<file path="src/rtl/fifo_burst_seq.sv">
`default_nettype none
// +---------------------------------------------------------------------------+
// | Module   : fifo_burst_seq                                                 |
// | Purpose  : Fills the 4-lane FIFO with one incrementing burst and drains   |
// |            it again. Define FIFO_BURST_CHECK_EN to build the read-data    |
// |            compare and the saturating mismatch counter.                   |
// | Revision : 1.0                                                            |
// +---------------------------------------------------------------------------+
module fifo_burst_seq #(
  parameter int BURST_LEN = 8,
  parameter int READ_LAT  = 1,
  parameter int ERR_W     = 8
) (
  input  logic             write_clk,
  input  logic             rst,
  input  logic             start,
  input  logic             writable,
  input  logic             readable,
  input  logic [3:0]       dout,
  output logic             we,
  output logic             re,
  output logic             din_a,
  output logic             din_b,
  output logic             din_c,
  output logic             din_d,
  output logic             busy,
  output logic             done,
  output logic [ERR_W-1:0] err_cnt
);

  typedef enum logic [2:0] {
    S_IDLE  = 3'd0,
    S_FILL  = 3'd1,
    S_DRAIN = 3'd2,
    S_FLUSH = 3'd3,
    S_DONE  = 3'd4
  } state_t;

  localparam logic [7:0] c_burst_len  = 8'(BURST_LEN);
  localparam logic [2:0] c_flush_init = 3'(READ_LAT - 1);

  state_t     r_state;
  logic [7:0] r_wr_cnt;
  logic [7:0] r_rd_cnt;
  logic [2:0] r_flush_cnt;
  logic [3:0] r_din;
  logic       r_we;
  logic       r_re;
  logic       r_busy;
  logic       r_done;
  logic [7:0] w_wr_next;
  logic [7:0] w_rd_next;

  assign w_wr_next = r_wr_cnt + 8'd1;
  assign w_rd_next = r_rd_cnt + 8'd1;

  always_ff @(posedge write_clk) begin
    if (rst) begin
      r_state     <= S_IDLE;
      r_wr_cnt    <= 8'd0;
      r_rd_cnt    <= 8'd0;
      r_flush_cnt <= 3'd0;
      r_din       <= 4'd0;
      r_we        <= 1'b0;
      r_re        <= 1'b0;
      r_busy      <= 1'b0;
      r_done      <= 1'b0;
    end else begin
      r_we   <= 1'b0;
      r_re   <= 1'b0;
      r_done <= 1'b0;
      case (r_state)
        S_IDLE: begin
          if (start) begin
            r_state  <= S_FILL;
            r_busy   <= 1'b1;
            r_wr_cnt <= 8'd0;
            r_rd_cnt <= 8'd0;
          end
        end
        S_FILL: begin
          // The pattern is the post-increment count, so the first word is 1.
          if (r_wr_cnt == c_burst_len) begin
            r_state <= S_DRAIN;
          end else if (writable) begin
            r_we     <= 1'b1;
            r_din    <= w_wr_next[3:0];
            r_wr_cnt <= w_wr_next;
          end
        end
        S_DRAIN: begin
          if (r_rd_cnt == c_burst_len) begin
            r_state     <= S_FLUSH;
            r_flush_cnt <= c_flush_init;
          end else if (readable) begin
            r_re     <= 1'b1;
            r_rd_cnt <= w_rd_next;
          end
        end
        S_FLUSH: begin
          // Lands on the same edge that compares the last read word.
          if (r_flush_cnt == 3'd0) begin
            r_state <= S_DONE;
            r_done  <= 1'b1;
          end else begin
            r_flush_cnt <= r_flush_cnt - 3'd1;
          end
        end
        S_DONE: begin
          r_state <= S_IDLE;
          r_busy  <= 1'b0;
        end
        default: begin
          r_state <= S_IDLE;
          r_busy  <= 1'b0;
        end
      endcase
    end
  end

  assign we    = r_we;
  assign re    = r_re;
  assign din_a = r_din[0];
  assign din_b = r_din[1];
  assign din_c = r_din[2];
  assign din_d = r_din[3];
  assign busy  = r_busy;
  assign done  = r_done;

`ifdef FIFO_BURST_CHECK_EN
  // Stage i holds the expected word for a read issued i cycles ago; while re
  // is high r_rd_cnt already equals that read's index.
  logic             r_pipe_vld [1:READ_LAT];
  logic [3:0]       r_pipe_exp [1:READ_LAT];
  logic [ERR_W-1:0] r_err_cnt;

  always_ff @(posedge write_clk) begin
    if (rst) begin
      for (int i = 1; i <= READ_LAT; i++) begin
        r_pipe_vld[i] <= 1'b0;
        r_pipe_exp[i] <= 4'd0;
      end
      r_err_cnt <= '0;
    end else begin
      r_pipe_vld[1] <= r_re;
      r_pipe_exp[1] <= r_rd_cnt[3:0];
      for (int i = 2; i <= READ_LAT; i++) begin
        r_pipe_vld[i] <= r_pipe_vld[i-1];
        r_pipe_exp[i] <= r_pipe_exp[i-1];
      end
      if (r_state == S_IDLE && start) begin
        r_err_cnt <= '0;
      end else if (r_pipe_vld[READ_LAT] && (dout != r_pipe_exp[READ_LAT])
                   && (r_err_cnt != '1)) begin
        r_err_cnt <= r_err_cnt + ERR_W'(1);
      end
    end
  end

  assign err_cnt = r_err_cnt;
`else
  logic w_unused_dout;
  assign w_unused_dout = ^dout;
  assign err_cnt       = '0;
`endif

endmodule
`default_nettype wire
</file>
<file path="config.mk">
export PLATFORM = asap7
export DESIGN_NAME = fifo_burst_seq
export DESIGN_NICKNAME = d
export VERILOG_FILES = /design/src/rtl/fifo_burst_seq.sv
export SDC_FILE = /design/constraint.sdc
export NUM_CORES = 1
export LEC_CHECK = 0
export BUFFER_PORTS_ARGS = -buffer_cell BUFx2_ASAP7_75t_R
export CAP_MARGIN = 20
export CORE_MARGIN = 1
export CORE_UTILIZATION = 40
export CORNER = TC
export CTS_CLUSTER_SIZE = 16
export DETAILED_ROUTE_END_ITERATION = 6
export PLACE_DENSITY_LB_ADDON = 0.05
export SLEW_MARGIN = 20
export SYNTH_ARGS = -nofsm -noshare
export SYNTH_HDL_FRONTEND = slang
export SYNTH_SLANG_ARGS = --single-unit
</file>
<file path="constraint.sdc">
# times in ps, capacitances in fF
create_clock -name write_clk -period 680 [get_ports write_clk]
set_input_delay 34 -clock write_clk [delete_from_list [all_inputs] [get_ports write_clk]]
set_output_delay 34 -clock write_clk [all_outputs]
set_load 2 [all_outputs]
</file>
==> results <==
- After clock tree synthesis, the clock-pin slew on the worst setup and hold paths is 28 ps.
- The origin of the worst min-delay path is readable.
- The worst flop-to-flop path startpoint is r_state[1].
- The area of the multi-input gates is 13.15 um2.
- The die is 9.848 um wide.
- The count of final max-slew check failures is 0.
- The first-pass iteration count of the detailed router is 3.
- The floorplan step set the die height to 9.848 um.
- For this run, design rule violations remaining after detail routing come to 0.
- The effective utilization at floorplan is 41.91%.
- For this run, global-route usage on M4 was measured as 2.372%.
- The sequential power share is 42.8%.
- The fraction of layout instances using a drive strength above 1 is 22.17%.
- The power spent charging and discharging nets is 0.06113 mW.
- Dividing the final minimum period by the clock period gives 43.50%.
- For this run, the number of Yosys warnings is 1.
- Entering global routing, the biggest net connects 20 pins.
- The worst-skew pair later-pin latency is 50 ps.
- Sequential elements use 35.50% of the synthesized area.
- The flip-flop and latch area is 8.748 um2.
- The clock sink count is 30.
- In this run the core area contains 28 standard-cell rows.
- After clock tree synthesis, the flow added hold-fix buffers numbering 0.
- The number of nets with antenna violations after detailed routing is 0.
- The number of flip-flops and latches in the synthesized netlist is 30.
- The total chip power is 0.1601 mW.
- In this run the worst path has a maximum fanout of 8.
- The worst min-delay path category is in -> reg.
- For the worst flop-to-flop path, the logic depth is 5.
- STA puts the critical path data arrival time at 335 ps.
- Setup slack on the critical path of the routed design comes to 384.2 ps.
- The die covers 96.98 um2.
- The repair_antennas step left the layout with diodes totalling 0.
- Dividing the detail-routed wire length by the instance count gives 1.556 um.
- The worst-case clock skew is 4.040 ps.
- The busiest metal layer after global routing is M2.
- The slew of the pin with the lowest slew margin is 107.1 ps.
- The M2 capacity usage during global routing is 12.01%.
- The routability congestion estimate is 0.5111.
- The buffer depth of the longest clock path is 2.
- The worst setup path is captured at a flip-flop.
- Timing would allow up to 3.380 GHz.
- Excluding fillers, the count of instances in the completed layout stands at 268.
- Counting every instance in the synthesized netlist gives 203.
- Tracing the worst setup path back leads to its startpoint at r_state[1].
- In the routed layout, each cell is associated on average with a via count of 6.175.
- Measured against its own limit, the worst slew margin works out to 66.54%.
- For this run, the total global-route usage over all layers was measured as 5.551%.
- The floorplan step defined a core boundary enclosing 58.79 um2.
- The relative area change from synthesis to final layout is 7.516%.
- For this block, the via count after detailed routing is 1655.
- The wire length of the first global-routing pass is 705 um.
- TritonCTS built the clock tree.
- The share of total power dissipated in combinational logic is 40.0%.
- The worst-case IR drop observed on VDD is 1.125 mV.
- The final critical delay including setup and external delays is 295.8 ps.
- Detailed placement finished with a half-perimeter wire length of 312.7 um.
- The path with the worst hold slack has its endpoint at re.
- The global-route congestion overflow total is 0.
- The average instance in the mapped netlist occupies 0.1214 um2.
- The via count of the first global-routing pass came to 1569.
- The M3 demand-to-capacity share in global routing is 10.36%.
- The dominant register cell in the synthesized netlist is DFFHQNx1.
- The area of the mapped netlist is 24.64 um2.
- The switching share of power is 38.18%.
- Once placement completed, the tool counted placed cells totaling 261.
- Counting the fill cells in the layout gives 328.
- The cell depth of the worst hold path is 3.
- The H-tree generated during clock tree synthesis spans 2 levels.
- The count of maximum capacitance violations is 0.
- The number of distinct standard cells referenced by the synthesized netlist is 34.
- The power density normalized to cell area is 6044 mW/mm2.
- Summed over all failing endpoints, the final setup total negative slack is 0 ps.
- For the worst setup path, the data required time is 719 ps.
- The fraction of registers with async set or reset after synthesis is 0%.
- In this run, CTS created clock tree buffers numbering 5.
- The reported leakage power is 21.98 nW.
- The flow ran to the end, and the final reports show no timing, DRC or antenna violations.
- The fraction of power consumed by the clock network is 17.2%.
- The worst setup path is launched from a flip-flop.
- 25 I/O pins were placed.
- The number of hold-slack violations in the final timing report was 0.
- Setup violations remaining at the end of the flow were counted as 0.
- The reg2reg setup slack is 384 ps.
- Once the clock tree was built, the setup fixing pass inserted 0 buffers.
- The root buffer cell is BUFx2.
- The destination of the worst register-to-register timing path is r_rd_cnt[2].
- The type of the worst setup path is reg -> reg.
- The first-iteration detailed-routing DRC count is 33.
- For this run, the post-layout net count is 221.
- Setup repair after global routing left no endpoint under its margin.
- The internal cell power is 0.09895 mW.
- The post-cts repair resize count is 0.
- Wires add up to 417 um.
- The worst setup timing slack at the placement stage is 384.6 ps.
- The count of buffers added on input and output ports is 12.
==> synth_stat cells, drive strengths merged (2+ instances only) <==
master  count  share of area, %
OR4         4               1.7
XOR2        2               1.4
AND2        7               2.5
AND4        4               1.7
OAI21       7               3.3
NOR2       14               5.0
NAND2      13               4.6
AND5        3               2.1
OR3        17               6.2
OA21        6               2.5
AO32        2              0.95
INV        28               5.0
AO21       12               4.3
OA211       6               2.8
AOI21       8               3.8
BUF        17               6.0
OAI22       2               1.2
DFFHQN     30                36
AND3       12               4.3
==> worst max path at each step <==
| stage | depth (start not counted) | to | slack, ps |
|---|---|---|---|
| after floorplan | 6 | r_wr_cnt[3] | 405 |
| after global placement | 5 | r_rd_cnt[2] | 387 |
| after detailed placement | 5 | r_wr_cnt[2] | 385 |
| after CTS | 5 | r_wr_cnt[2] | 385 |
| after global routing | 5 | r_rd_cnt[2] | 377 |
| final | 5 | r_rd_cnt[2] | 384 |
==> through the flow <==
stage               hold WS (ps)  area (um2)  util, %
finish                     24.99       26.49    45.06
global route               26.26       26.49    45.06
CTS                        24.01       26.49    45.06
detailed placement         69.51       25.98    44.20
global placement           69.26       25.98    44.20
floorplan                  60.88       24.95        -
==> per-layer routing <==
metal  share of wire, %  wire [um]
M6                    0          0
M7                    0          0
M5                  5.0         21
M2                   40        168
M4                  7.4         31
M3                   47        196
==> sequential cells by signal, indices dropped and copies added, names as in the netlist <==
register and cells:
r_rd_cnt 8, r_wr_cnt 8, r_din 4, r_flush_cnt 3
r_state 3, busy 1, done 1, re 1
we 1
==> cell usage in the layout (no fill, tap or decap), types with 2 or more instances in the layout <==
cell type   n
AND2x2      7
AND3x1     12
AND4x1      4
AND5x1      2
AO21x1     11
AO32x1      2
AOI21x1     8
BUFx2      19
DFFHQNx1   30
INVx1      28
NAND2x1    13
NOR2x1     14
OA211x2     6
OA21x2      6
OAI21x1     7
OAI22x1     2
OR3x1      15
OR3x2       2
OR4x1       4
TIELOx1     8
==> cells by family (layout without fill, tap and decap cells) <==
logic type                count (synthesis)  after routing  share of synthesized area (%)
DFF                                      30             30                          35.50
other                                     1              8                         0.1775
AOI/OAI and AO/OA                        47             47                          21.95
xor gates and xnor gates                  3              3                          2.012
buffers and inverters                    45             47                          10.95
and+or+nand+nor                          77             77                          29.41
==> final cells by class <==
| class | count | area share (%) |
|---|---|---|
| multi-input combinational | 127 | 49.64 |
| sequential | 30 | 33.02 |
| timing repair buffer | 12 | 3.302 |
| tap | 56 | 6.164 |
| inverter | 28 | 4.623 |
| clock buffer | 7 | 1.926 |
| tie | 8 | 1.321 |
==> critical path, cell delays in order, from the launching register on <==
cell and delay [ps]:
DFFHQNx1 77, INVx1 38, AND3x1 46, AO21x1 51
AND5x1 48, OA21x2 22
==> power by group through the flow <==
stage | Clock, mW | Combinational, mW | Sequential [mW]
floorplan | 0 | 0.0654 | 0.0684
global placement | 0 | 0.0634 | 0.0708
detailed placement | 0 | 0.0641 | 0.0709
CTS | 0.0280 | 0.0643 | 0.0685
global route | 0.0293 | 0.0677 | 0.0689
finish | 0.0275 | 0.0640 | 0.0686
Note: power is estimated with default switching activity, not from simulation.
